**config.mk**
```make
export PLATFORM = asap7
export DESIGN_NAME = vending_fsm_param_flat
export DESIGN_NICKNAME = d
export VERILOG_FILES = /design/src/rtl/vending_pkg.sv /design/src/rtl/vending_fsm_param_if.sv /design/src/rtl/vend_coin_decode.sv /design/src/rtl/vending_fsm_param.sv /design/src/flat_wrapper.sv
export SDC_FILE = /design/constraint.sdc
export NUM_CORES = 1
export LEC_CHECK = 0
export BUFFER_PORTS_ARGS = -buffer_cell BUFx2_ASAP7_75t_R
export CORE_UTILIZATION = 45
export CORNER = BC
export CTS_CLUSTER_SIZE = 14
export DETAILED_ROUTE_END_ITERATION = 8
export GPL_ROUTABILITY_DRIVEN = 1
export PLACE_DENSITY_LB_ADDON = 0.2
export SLEW_MARGIN = 20
export SYNTH_ARGS = -nofsm -noshare
export SYNTH_HDL_FRONTEND = slang
export SYNTH_HIERARCHICAL = 1
export SYNTH_MINIMUM_KEEP_SIZE = 0
export SYNTH_SLANG_ARGS = --single-unit
```
**constraint.sdc**
```tcl
# times in ps, capacitances in fF
create_clock -name clk -period 660 [get_ports clk]
set_clock_uncertainty 10 [all_clocks]
set_input_delay 33 -clock clk [delete_from_list [all_inputs] [get_ports clk]]
set_output_delay 33 -clock clk [all_outputs]
set_load 0.5 [all_outputs]
```
**src/rtl/vending_pkg.sv**
```systemverilog
// Shared types and coin codes for the vending controller.
package vending_pkg;

  typedef enum logic [1:0] {
    ST_IDLE   = 2'd0,
    ST_CREDIT = 2'd1,
    ST_VEND   = 2'd2,
    ST_CHANGE = 2'd3
  } state_e;

  localparam logic [1:0] COIN_NONE = 2'b00;
  localparam logic [1:0] COIN_A_C  = 2'b01;
  localparam logic [1:0] COIN_B_C  = 2'b10;
  localparam logic [1:0] COIN_C_C  = 2'b11;

endpackage

```
**src/rtl/vending_fsm_param_if.sv**
```systemverilog
// Coin/select/change handshake bundle between the host side and the controller.
interface vending_fsm_param_if #(
  parameter int CREDIT_W = 8,
  parameter int SEL_W    = 2
);
  logic [1:0]          coin;
  logic [SEL_W-1:0]    sel;
  logic                buy;
  logic                cancel;
  logic                change_ack;
  logic                dispense;
  logic [SEL_W-1:0]    dispense_item;
  logic                change_valid;
  logic [CREDIT_W-1:0] credit;
  logic                coin_reject;
  logic                deny;
  logic                busy;

  modport master (
    output coin, sel, buy, cancel, change_ack,
    input  dispense, dispense_item, change_valid, credit, coin_reject, deny, busy
  );

  modport slave (
    input  coin, sel, buy, cancel, change_ack,
    output dispense, dispense_item, change_valid, credit, coin_reject, deny, busy
  );
endinterface

```
**src/rtl/vend_coin_decode.sv**
```systemverilog
// Maps a two-bit coin code onto its rupee value; code 00 is worth nothing.
module vend_coin_decode
  import vending_pkg::*;
#(
  parameter int CREDIT_W = 8,
  parameter int COIN_A   = 5,
  parameter int COIN_B   = 10,
  parameter int COIN_C   = 20
) (
  input  logic [1:0]          i_coin,
  output logic [CREDIT_W-1:0] o_value
);

  // Pure lookup of the coin code.
  always_comb begin
    o_value = '0;
    case (i_coin)
      COIN_A_C: o_value = CREDIT_W'(COIN_A);
      COIN_B_C: o_value = CREDIT_W'(COIN_B);
      COIN_C_C: o_value = CREDIT_W'(COIN_C);
      default:  o_value = '0;
    endcase
  end

endmodule

```
**src/rtl/vending_fsm_param.sv**
```systemverilog
// Multi-item vending controller: credit accumulation, vend, change payout.
//
//   state  | meaning
//   IDLE   | no credit held
//   CREDIT | credit > 0, accepting coins, buy or cancel
//   VEND   | single dispense cycle
//   CHANGE | returning credit one CHANGE_UNIT per ack
module vending_fsm_param
  import vending_pkg::*;
#(
  parameter int CREDIT_W    = 8,
  parameter int NUM_ITEMS   = 4,
  parameter int SEL_W       = 2,
  parameter logic [NUM_ITEMS*CREDIT_W-1:0] PRICES = {8'd25, 8'd20, 8'd15, 8'd10},
  parameter int COIN_A      = 5,
  parameter int COIN_B      = 10,
  parameter int COIN_C      = 20,
  parameter int CHANGE_UNIT = 5,
  parameter int MAX_CREDIT  = 50
) (
  input  logic                clk,
  input  logic                rst,
  vending_fsm_param_if.slave  bus
);

  state_e              r_state;
  logic [CREDIT_W-1:0] r_credit;
  logic [SEL_W-1:0]    r_item;
  logic                r_reject;
  logic                r_deny;

  logic [CREDIT_W-1:0] w_coin_val;
  logic [CREDIT_W:0]   w_sum;
  logic [CREDIT_W-1:0] w_price;
  logic [SEL_W-1:0]    w_idx;
  logic                w_sel_ok;
  logic                w_afford;
  logic                w_fits;
  logic                w_coin_in;

  vend_coin_decode #(
    .CREDIT_W (CREDIT_W),
    .COIN_A   (COIN_A),
    .COIN_B   (COIN_B),
    .COIN_C   (COIN_C)
  ) u_coin_decode (
    .i_coin  (bus.coin),
    .o_value (w_coin_val)
  );

  // Out-of-range selections look up item 0 so the part-select never leaves the table;
  // they are refused through w_sel_ok anyway.
  assign w_sel_ok  = int'(bus.sel) < NUM_ITEMS;
  assign w_idx     = w_sel_ok ? bus.sel : '0;
  assign w_price   = PRICES[int'(w_idx)*CREDIT_W +: CREDIT_W];
  assign w_afford  = w_sel_ok && (r_credit >= w_price);
  assign w_sum     = {1'b0, r_credit} + {1'b0, w_coin_val};
  assign w_fits    = w_sum <= (CREDIT_W+1)'(MAX_CREDIT);
  assign w_coin_in = bus.coin != COIN_NONE;

  // State, credit and event pulses; cancel beats buy beats coin.
  always_ff @(posedge clk) begin
    if (rst) begin
      r_state  <= ST_IDLE;
      r_credit <= '0;
      r_item   <= '0;
      r_reject <= 1'b0;
      r_deny   <= 1'b0;
    end else begin
      r_reject <= 1'b0;
      r_deny   <= 1'b0;
      case (r_state)
        ST_IDLE, ST_CREDIT: begin
          if (bus.cancel) begin
            r_reject <= w_coin_in;
            if (r_credit != '0) r_state <= ST_CHANGE;
          end else if (bus.buy) begin
            r_reject <= w_coin_in;
            if (w_afford) begin
              r_credit <= r_credit - w_price;
              r_item   <= bus.sel;
              r_state  <= ST_VEND;
            end else begin
              r_deny <= 1'b1;
            end
          end else if (w_coin_in) begin
            if (w_fits) begin
              r_credit <= w_sum[CREDIT_W-1:0];
              r_state  <= ST_CREDIT;
            end else begin
              r_reject <= 1'b1;
            end
          end
        end
        ST_VEND: begin
          r_reject <= w_coin_in;
          r_state  <= (r_credit != '0) ? ST_CHANGE : ST_IDLE;
        end
        ST_CHANGE: begin
          r_reject <= w_coin_in;
          if (bus.change_ack) begin
            r_credit <= r_credit - CREDIT_W'(CHANGE_UNIT);
            if (r_credit == CREDIT_W'(CHANGE_UNIT)) r_state <= ST_IDLE;
          end
        end
        default: r_state <= ST_IDLE;
      endcase
    end
  end

  assign bus.dispense      = (r_state == ST_VEND);
  assign bus.change_valid  = (r_state == ST_CHANGE);
  assign bus.busy          = (r_state == ST_VEND) || (r_state == ST_CHANGE);
  assign bus.dispense_item = r_item;
  assign bus.credit        = r_credit;
  assign bus.coin_reject   = r_reject;
  assign bus.deny          = r_deny;

endmodule

```
**src/flat_wrapper.sv**
```systemverilog
// flat-port wrapper written by rule: the top's interface ports become plain ports
module vending_fsm_param_flat import vending_pkg::*;
#(
  parameter int CREDIT_W    = 8,
  parameter int NUM_ITEMS   = 4,
  parameter int SEL_W       = 2,
  parameter logic [NUM_ITEMS*CREDIT_W-1:0] PRICES = {8'd25, 8'd20, 8'd15, 8'd10},
  parameter int COIN_A      = 5,
  parameter int COIN_B      = 10,
  parameter int COIN_C      = 20,
  parameter int CHANGE_UNIT = 5,
  parameter int MAX_CREDIT  = 50
)
  (clk, rst, bus_coin, bus_sel, bus_buy, bus_cancel, bus_change_ack, bus_dispense, bus_dispense_item, bus_change_valid, bus_credit, bus_coin_reject, bus_deny, bus_busy);
  vending_fsm_param_if #(.CREDIT_W(CREDIT_W), .SEL_W(SEL_W)) bus_i ();
  input  logic clk;
  input  logic rst;
  input wire logic [$bits(bus_i.coin)-1:0] bus_coin;
  input wire logic [$bits(bus_i.sel)-1:0] bus_sel;
  input wire logic [$bits(bus_i.buy)-1:0] bus_buy;
  input wire logic [$bits(bus_i.cancel)-1:0] bus_cancel;
  input wire logic [$bits(bus_i.change_ack)-1:0] bus_change_ack;
  output wire logic [$bits(bus_i.dispense)-1:0] bus_dispense;
  output wire logic [$bits(bus_i.dispense_item)-1:0] bus_dispense_item;
  output wire logic [$bits(bus_i.change_valid)-1:0] bus_change_valid;
  output wire logic [$bits(bus_i.credit)-1:0] bus_credit;
  output wire logic [$bits(bus_i.coin_reject)-1:0] bus_coin_reject;
  output wire logic [$bits(bus_i.deny)-1:0] bus_deny;
  output wire logic [$bits(bus_i.busy)-1:0] bus_busy;
  assign bus_i.coin = bus_coin;
  assign bus_i.sel = bus_sel;
  assign bus_i.buy = bus_buy;
  assign bus_i.cancel = bus_cancel;
  assign bus_i.change_ack = bus_change_ack;
  assign bus_dispense = bus_i.dispense;
  assign bus_dispense_item = bus_i.dispense_item;
  assign bus_change_valid = bus_i.change_valid;
  assign bus_credit = bus_i.credit;
  assign bus_coin_reject = bus_i.coin_reject;
  assign bus_deny = bus_i.deny;
  assign bus_busy = bus_i.busy;
  vending_fsm_param #(.CREDIT_W(CREDIT_W), .NUM_ITEMS(NUM_ITEMS), .SEL_W(SEL_W), .PRICES(PRICES), .COIN_A(COIN_A), .COIN_B(COIN_B), .COIN_C(COIN_C), .CHANGE_UNIT(CHANGE_UNIT), .MAX_CREDIT(MAX_CREDIT)) u_core (.clk(clk), .rst(rst), .bus(bus_i));
endmodule
```
==> summary.txt, run 1 <==
Run status
  • Status: completed

Critical path
  • Crit. End Element: flip-flop
  • CP Launch Type: flip-flop
  • Worst path arrival time: 381 ps
  • Capturing point of the worst reg2reg path: u_core/bus.credit[7]
  • FF-to-FF setup slack: approximately 300 ps
  • CP Max Fanout: 15
  • R2R depth: 12
  • Worst EP required: 681 ps
  • Reg-to-Reg Start: u_core/bus.credit[0]
  • CP Class: reg -> reg

Clock network
  • # Post-CTS Setup Buffers: 0
  • Clock Sink Count: 14
  • TritonCTS clock tree: built
  • H-tree Lvls: 1
  • CTS Buf Count: 3
  • Worst-skew pair later-pin latency: 31 ps
  • CTS max path bufs: 2
  • Cts hold-fix bufs: 0
  • Cts repair resizes: 0
  • Root Driver: BUFx2
  • Clk pin slew, worst setup/hold paths: around 19 ps

Detailed routing
  • Final wirelength: 609 um
  • Initial DRC count: 44
  • Vias: about 2300
  • Routed Antenna Nets: 0
  • DRC Markers: 0
  • Routed length per instance: around 1.9 um
  • Pre-antenna DRT Iters: 4
  • DR vias/cell: 7.108

Finish
  • Synth-to-Final Area Change: 2.583%
  • Share of layout cells above drive strength 1: between 40% and 50%
  • Sequential Area: 4.082 um2
  • Final nets: 280
  • Multi-input gate area: about 22 um2
  • Ant. Diodes: 0
  • # fillers: 365

Power and ir drop
  • Switching share of power: 43.54%
  • Seq pwr share: ~22%
  • Internal power: 213.3 uW
  • Leakage: 0.02136 uW
  • Comb power frac: 73.3%
  • P_sw: 164.5 uW
  • Clock Power Share: 4.5%
  • Power Density: 11870 nW/um2
  • Worst vdd ir: 1885 uV

Timing
  • Final Max Slew Viols: 0
  • Final Hold Fails: 0
  • Final Cycle Share: 54.48%
  • RSZ-0062 raised after global routing: false
  • Final setup vio count: 0
  • Hold WS: 1.725 ps
  • Least-Margin Pin Slew: 116.6 ps
  • Final min period: around 360 ps
  • Setup TNS Final: 0 ps
  • Max_slew headroom: 63.57%
  • FMAX: ~2800 MHz

Synth
  • Post-Syn Area: 31.04 um2
  • Post-Syn Instances: 261
  • Leading area contributor after synthesis: DFFHQNx1
  • Synth cell types: between 50 and 60
  • Sequential fraction of the synthesis area: 13.15%
  • Synth top area share: 13.15%
  • Register bit count reported by yosys: 14
  • Syn Area/Cell: about 0.12 um2
  • Ys flop type: DFFHQNx1
  • Main area contributors after synthesis: DFFHQNx1 13%, XNOR2x2 7.8%, OA211x2 6.8%, NAND2x1 5.4%, AO21x1 5.1%
  • Yosys warns: 34
  • Fraction of registers with async set/reset: 0%

Global route
  • GR Overflow Total: 0
  • Most used routing layer: M2
  • Largest net degree at the start of global routing: 17
  • Global Route Usage Sum: 6.963%
  • Vias in the first global route: 2081
  • First-pass GRT wire length: roughly 990 um
  • M3 global-route usage: 13.95%
  • GRT M4 Usage: 0.9731%
  • Grt M2 use: ~17%

Die
  • Site Rows: 30
  • # IOs: 24
  • Die Width: 10.31 um
  • Initial Util: a little under half
  • Die Ht: ~10 um
  • Core ar.: 66.92 um2
  • Die footprint: 106.2 um2

Placement
  • Hpwl dp: approximately 470 um
  • Port buffer count: 23
  • Global placer's final weighted congestion: between 0.5 and 0.6

Hold path
  • Worst hold path type: in -> reg
  • Hold depth: 2
  • Hold Startpoint: rst
  • Hold endpoint: u_core/bus.credit[4]

Flow run
  • Max-cap check violation count: 0
final cells by class:
type,count,share of cell area (%)
multi-input combinational,190,69.41
clock buffer,3,0.6868
inverter,32,5.907
tie,3,0.4121
timing repair buffer,23,5.266
tap,60,5.495
sequential,14,12.82
critical path: stages, from the launching register on:
cell and delay (ps):
DFFHQNx1 66, INVx4 14, AND2x2 20, FAx1 20, INVx1 12, MAJx2 24, AO221x2 30, OA211x2 29
AOI211x1 20, AOI22x1 12, OA211x2 47, OR2x2 25, OA211x2 25
cell usage after synthesis (all sizes together), types with 4 or more instances:
cell type,count
AND4,4
INV,32
MAJ,6
AND2,18
AOI21,6
OR4,4
OR3,10
FA,4
DFFHQN,14
OA211,18
AND3,13
AO21,18
NAND2,19
XNOR2,16
BUF,24
AOI22,4
OR2,7
OAI21,4
OA21,10
worst max path at each step:
stage	start	end	slack (ps)	cells past startpoint
after floorplan	u_core/bus.credit[0]	u_core/bus.credit[2]	334	15
after global placement	bus_coin[0]	u_core/bus.credit[5]	297	14
after detailed placement	bus_coin[0]	u_core/bus.credit[7]	294	14
after CTS	u_core/bus.credit[0]	u_core/bus.credit[7]	301	12
after global routing	u_core/bus.credit[0]	u_core/bus.credit[7]	288	12
final	u_core/bus.credit[0]	u_core/bus.credit[7]	300	12
kinds of logic (layout without fill, tap and decap cells):
kind of cell    count (synthesis)  in the layout  share of synthesized area [%]
simple gates                   82             82                          24.80
xor+xnor                       19             19                          9.864
buf+inv                        56             58                          15.50
compound gates                 79             79                          31.38
flops                          14             14                          13.15
other cells                     1              3                         0.1409
fa+ha+maj                      10             10                          5.167
sequential cells by signal (all words and copies together) (netlist names):
signal	count
u_core/bus.credit	8
u_core/bus.dispense_item	2
u_core/r_state	2
u_core/bus.coin_reject	1
u_core/bus.deny	1
per-stage QoR:
stage	power [uW]	worst slack, ps	instance area, um2	instances	utilization (%)
3_5_place_dp	361.2	293.8	31.62	322	47.25
6_report	377.9	300.5	31.84	325	47.58
2_1_floorplan	354.9	334.3	31.13	263	-
3_3_place_gp	361.0	296.7	31.62	322	47.25
4_1_cts	377.4	301.5	31.84	325	47.58
5_1_grt	391.5	287.9	31.84	325	47.58
per-layer routing:
metal	part of all wire, %	wire [um]	vias to the layer above
M3	49	300	100
M2	43	261	1290
M4	6.2	38	12
M6	0	0	0
M5	1.5	9	0
M1	-	-	908
M7	0	0	-
power by group through the flow:
stage / clock network [uW] / logic (uW) / registers [uW]
2_1_floorplan: 0 / 293 / 61.5
3_3_place_gp: 0 / 276 / 85.5
3_5_place_dp: 0 / 276 / 85.4
4_1_cts: 17.0 / 276 / 84.1
5_1_grt: 18.2 / 288 / 85.6
6_report: 16.8 / 277 / 84.2
placed cells by master, fill, tap and decap left out, types with 2 or more instances in the layout:
cell / count
AO221x1: 2
AND5x1: 2
AND3x1: 12
OA31x2: 2
DFFHQNx1: 14
AOI211x1: 3
AOI21x1: 6
INVx1: 22
OR3x1: 10
OR4x1: 4
AO21x1: 18
AND4x1: 4
OA21x2: 10
OR2x2: 7
TIELOx1: 3
FAx1: 4
XOR2x2: 3
INVx2: 4
OA211x2: 18
AND2x2: 17
NOR2x1: 3
MAJx2: 6
NAND2x1: 19
OAI21x1: 4
BUFx2: 26
XNOR2x2: 15
AO22x1: 2
AOI22x1: 4
INVx4: 2
AOI221x1: 2
No activity file was read; power rests on OpenSTA's default activity.
==> run 2, diff against run 1 <==
==> constraint.sdc (replaced) <==
# times in ps, capacitances in fF
create_clock -name clk -period 370 [get_ports clk]
set_clock_uncertainty 10 [all_clocks]
set_input_delay 18.5 -clock clk [delete_from_list [all_inputs] [get_ports clk]]
set_output_delay 18.5 -clock clk [all_outputs]
set_load 0.5 [all_outputs]
==> summary.txt, run 2 (synthesized netlist as in run 1, its figures left out) <==
Run status
  • Status: completed

Die
  • Initial Util: 46.38%
  • Die Ht: approximately 10 um
  • Die footprint: 106.2 um2
  • Site Rows: 30
  • Core ar.: roughly 67 um2
  • Die Width: 10.31 um
  • # IOs: 24

Detailed routing
  • Vias: 2346
  • Routed length per instance: 1.844 um
  • WL M2: 264 um
  • Routed Antenna Nets: 0
  • M4 routed WL: 44 um
  • DRC Markers: 0
  • Initial DRC count: 55
  • Final wirelength: 614 um
  • Pre-antenna DRT Iters: 2
  • DR vias/cell: 7.045
  • M3 Wirelength: 295 um

Global route
  • Largest net degree at the start of global routing: 17
  • Vias in the first global route: 2134
  • First-pass GRT wire length: 988 um
  • GR Overflow Total: 0
  • Global Route Usage Sum: 6.949%

Finish
  • Synth-to-Final Area Change: 4.837%
  • Max FFs per register: 8
  • Final nets: 287
  • Share of layout cells above drive strength 1: 48.35%
  • Ant. Diodes: 0
  • Most common cell after layout, fill and taps aside: BUFx2
  • Finished Layout Cells: 333
  • Leading cell types in the layout, fill and taps excluded: 28 x BUFx2, 22 x INVx1, 19 x NAND2x1

Critical path
  • Worst path arrival time: about 350 ps
  • R2R depth: 12
  • Capturing point of the worst reg2reg path: u_core/bus.credit[5]
  • Crit. End Element: flip-flop
  • FF-to-FF setup slack: roughly 37 ps
  • Reg-to-Reg Start: u_core/bus.credit[0]
  • CP Max Fanout: 15
  • Worst EP required: 392 ps
  • CP Class: reg -> reg
  • CP Launch Type: flip-flop

Hold path
  • Hold depth: 2
  • Worst hold path type: in -> reg
  • Hold endpoint: u_core/bus.dispense_item[0]
  • Hold Startpoint: bus_sel[0]

Clock network
  • # Post-CTS Setup Buffers: 0
  • TritonCTS clock tree: built
  • H-tree Lvls: 1
  • Clock Sink Count: 14
  • Worst-skew pair later-pin latency: 32 ps
  • CTS Buf Count: 3
  • Clk pin slew, worst setup/hold paths: 21 ps
  • Root Driver: BUFx2
  • Cts repair resizes: 0
  • Cts hold-fix bufs: 2
  • CTS max path bufs: 2

Timing
  • Final setup vio count: 0
  • FMAX: 3006 MHz
  • Setup TNS Final: 0 ps
  • Final Cycle Share: 89.91%
  • RSZ-0062 raised after global routing: false
  • Final Max Slew Viols: 0
  • Final min period: 332.7 ps
  • Max_slew headroom: 75.94%
  • Least-Margin Pin Slew: 76.98 ps
  • Final Hold Fails: 0

Power and ir drop
  • Power Density: between 20000 and 25000 nW/um2
  • Leakage: 0.02210 uW
  • Worst vdd ir: 3441 uV

Placement
  • Port buffer count: 23
  • Global placer's final weighted congestion: 0.6087
  • Hpwl dp: 476 um
  • Dpl cells: 327

Flow run
  • Max-cap check violation count: 0
-- run 2: changes by cell type in the layout (fill, tap and decap cells not counted) --
cell / change
BUFx3: +5
BUFx2: +2
BUFx4f: +1
-- run 2: per-layer routing --
metal	vias to the layer above	global-route usage (%)	part of all wire, %
M7	-	0	0
M6	0	0	0
M5	0	1.519	1.6
M4	12	0.6737	7.2
M3	111	13.95	48
M2	1301	17.24	43
M1	922	-	-
-- run 2: power by group --
part / internal (uW) / switching [uW] / leakage, uW / total, uW
Combinational: 281 / 234 / 0.0196 / 514
Sequential: 92.6 / 42.6 / 0.00227 / 135
Clock: 17.5 / 20.6 / 0.000217 / 38.1
-- run 2: how the worst max path moves through the flow --
stage,slack [ps],start,depth (start not counted),to
4_1_cts,39,u_core/bus.credit[0],12,u_core/bus.credit[5]
3_3_place_gp,36,u_core/bus.credit[0],12,u_core/bus.credit[5]
2_1_floorplan,44,u_core/bus.credit[0],15,u_core/bus.credit[2]
6_report,37,u_core/bus.credit[0],12,u_core/bus.credit[5]
5_1_grt,29,u_core/bus.credit[0],12,u_core/bus.credit[5]
3_5_place_dp,35,u_core/bus.credit[0],12,u_core/bus.credit[5]
-- run 2: area by class of cell --
type | count | area [um2]
fillers | 377 | 34.38
inverters | 32 | 1.881
flip-flops and latches | 14 | 4.082
tie cells | 3 | 0.1312
repair buffers | 30 | 2.260
clock buffers | 4 | 0.3353
well taps | 60 | 1.750
multi-input cells | 190 | 22.10
-- run 2: critical path, stage by stage, from the launching register on --
cell and delay, ps:
DFFHQNx1 49, BUFx3 22, NAND2x1 10, FAx1 25, OR2x2 24, OA31x2 19, AO31x2 21, MAJx2 24
AOI22x1 13, AND2x2 17, OA211x2 45, OR2x2 25, OA211x2 25
-- run 2: metrics by stage --
stage / setup WS (ps) / util [%] / area, um2 / total power (uW) / hold slack, ps
global route: 29.08 / 48.63 / 32.54 / 710.1 / 4.476
floorplan: 44.27 / - / 31.13 / 633.1 / 3.234
finish: 37.33 / 48.63 / 32.54 / 687.6 / 3.699
detailed placement: 35.40 / 47.91 / 32.06 / 649.9 / 23.38
CTS: 38.64 / 48.63 / 32.54 / 686.3 / 4.947
global placement: 36.35 / 47.91 / 32.06 / 649.1 / 23.35
==> run 3, diff against run 2 <==
--- a/config.mk
+++ b/config.mk
@@ -6,11 +6,13 @@
 export NUM_CORES = 1
 export LEC_CHECK = 0
 export BUFFER_PORTS_ARGS = -buffer_cell BUFx2_ASAP7_75t_R
+export CORE_MARGIN = 1
 export CORE_UTILIZATION = 45
 export CORNER = BC
 export CTS_CLUSTER_SIZE = 14
 export DETAILED_ROUTE_END_ITERATION = 8
 export GPL_ROUTABILITY_DRIVEN = 1
+export GPL_TIMING_DRIVEN = 0
 export PLACE_DENSITY_LB_ADDON = 0.2
 export SLEW_MARGIN = 20
 export SYNTH_ARGS = -nofsm -noshare
==> summary.txt, run 3 (synthesized netlist as in run 1, its figures left out) <==
Power and ir drop
  • Leakage: approximately 0.025 uW
  • Worst vdd ir: roughly 3600 uV
  • Power Density: 20870 nW/um2
  • Final Power: between 700 and 800 uW

Clock network
  • Clk pin slew, worst setup/hold paths: around 18 ps
  • Clock Sink Count: 14
  • CTS Buf Count: 3
  • CTS max path bufs: 2
  • Root Driver: BUFx2
  • H-tree Lvls: 1
  • Cts repair resizes: 0
  • Worst-skew pair later-pin latency: 31 ps
  • TritonCTS clock tree: built

Finish
  • Ant. Diodes: 0
  • Most common cell after layout, fill and taps aside: BUFx2
  • Share of layout cells above drive strength 1: 51.21%
  • Finished Layout Cells: 349
  • Max FFs per register: 8
  • Leading cell types in the layout, fill and taps excluded: 37 x BUFx2, 22 x INVx1, 19 x NAND2x1
  • Post-route cell area: 34.77 um2
  • # fillers: 374
  • Final nets: 304
  • Synth-to-Final Area Change: 12.02%

Critical path
  • FF-to-FF setup slack: 24 ps
  • Reg-to-Reg Start: u_core/bus.credit[0]
  • Max incr delay on CP: between 40 and 50 ps
  • Buf+Inv Stages, Crit Path: 5
  • Worst EP required: 386 ps
  • Delay-heaviest family, CP: compound AO/OA/AOI/OAI gates
  • Crit. End Element: flip-flop
  • Critical Path Most Common Cell: OA211x2
  • Worst path arrival time: 362 ps
  • Crit path depth: 15
  • CP max-delay cell: DFFHQNx1
  • CP Class: reg -> reg
  • CP Launch Type: flip-flop
  • Capturing point of the worst reg2reg path: u_core/bus.credit[2]
  • CP Max Fanout: 10
  • CP Cell Sequence: BUFx6f, INVx4, AND2x2, FAx1, INVx1, MAJx2, AO221x2, OA211x2, AOI211x1, AOI22x1, OA211x2, BUFx6f, BUFx12f, NAND2x1, OA211x2
  • R2R depth: 15

Detailed routing
  • M4 routed WL: roughly 37 um
  • DR vias/cell: 6.799
  • WL M2: between 200 and 300 um
  • M3 Wirelength: 303 um
  • Vias: 2373
  • Routed length per instance: 1.759 um
  • Routed Antenna Nets: 0
  • Initial DRC count: 68
  • Pre-antenna DRT Iters: 4
  • Final wirelength: 614 um
  • DRC Markers: 0

Global route
  • Largest net degree at the start of global routing: 11
  • Grt M2 use: 17.63%
  • Vias in the first global route: roughly 2200
  • M3 global-route usage: roughly 15%
  • First-pass GRT wire length: 1.041 mm
  • Global Route Usage Sum: 7.356%
  • GRT M4 Usage: 0.9731%
  • GR Overflow Total: 0
  • Most used routing layer: M2

Placement
  • Dpl cells: about 340
  • Port buffer count: 21
  • Global placer's final weighted congestion: roughly 0.56
  • Hpwl dp: 492.3 um
  • Placed inst area: 34.41 um2
  • DP Worst Slack: between 20 and 25 ps

Hold path
  • Hold depth: 2
  • Worst hold path type: in -> reg
  • Hold endpoint: u_core/bus.dispense_item[0]
  • Hold Startpoint: bus_sel[0]

Timing
  • Max_slew headroom: 81.76%
  • Final Cycle Share: around 93%
  • Final Max Slew Viols: 0
  • Final Hold Fails: 0
  • Setup TNS Final: 0 ps
  • RSZ-0062 raised after global routing: false
  • Final min period: 345.7 ps
  • Final setup vio count: 0
  • Fin worst setup slack: 24.29 ps
  • Least-Margin Pin Slew: 58.38 ps
  • FMAX: 2893 MHz

Flow run
  • Max-cap check violation count: 0

Run status
  • Status: completed

Die
  • Initial Util: a little under half
  • Die footprint: about 110 um2
  • Die Width: 10.31 um
  • Core ar.: 66.92 um2
  • Die Ht: 10.31 um
  • # IOs: 24
  • Site Rows: 30
-- run 3: cell count changes in the layout (fill, tap and decap cells not counted) --
cell     previous run  this run
BUFx4f              1         0
BUFx3               5         3
BUFx6f              0         5
BUFx8               0         2
BUFx2              28        37
BUFx12f             0         3
-- run 3: per-layer routing --
layer / up-vias / share of wire (%)
M1: 955 / -
M2: 1303 / 42
M3: 102 / 49
M4: 13 / 6.0
M5: 0 / 2.0
M6: 0 / 0
M7: - / 0
-- run 3: worst max path at each step --
stage / startpoint / to / slack, ps
finish: u_core/bus.credit[0] / u_core/bus.credit[2] / 24
global route: u_core/bus.credit[0] / u_core/bus.credit[2] / 13
CTS: u_core/bus.credit[0] / u_core/bus.credit[2] / 28
detailed placement: u_core/bus.credit[0] / u_core/bus.credit[2] / 25
global placement: u_core/bus.credit[0] / u_core/bus.credit[2] / 26
floorplan: u_core/bus.credit[0] / u_core/bus.credit[2] / 44
-- run 3: timing repair --
action | CTS | global route
hold endpoints to repair | 2 | 0
setup buffers | 0 | 0
hold buffers | 2 | 0
-- run 3: final cells by class --
type / count / area, um2 / area share, %
Buffer: 24 / 2.931 / 8.428
Inverter: 32 / 1.881 / 5.409
Sequential cell: 14 / 4.082 / 11.74
Timing Repair Buffer: 23 / 1.677 / 4.822
Tap cell: 60 / 1.750 / 5.031
Clock buffer: 3 / 0.2187 / 0.6289
Tie cell: 3 / 0.1312 / 0.3774
Multi-Input combinational cell: 190 / 22.10 / 63.56
-- run 3: report_power, final --
part	leakage, uW	internal, uW	switching, uW
combinational	0.0227	320	268
clock	0.000130	11.0	18.4
sequential	0.00227	92.6	16.0
total	0.0251	424	302
-- run 3: through the flow --
stage	utilization [%]	hold WS [ps]
2_1_floorplan	-	3.234
3_3_place_gp	51.42	22.64
3_5_place_dp	51.42	22.52
4_1_cts	51.96	5.364
5_1_grt	51.96	4.743
6_report	51.96	5.187
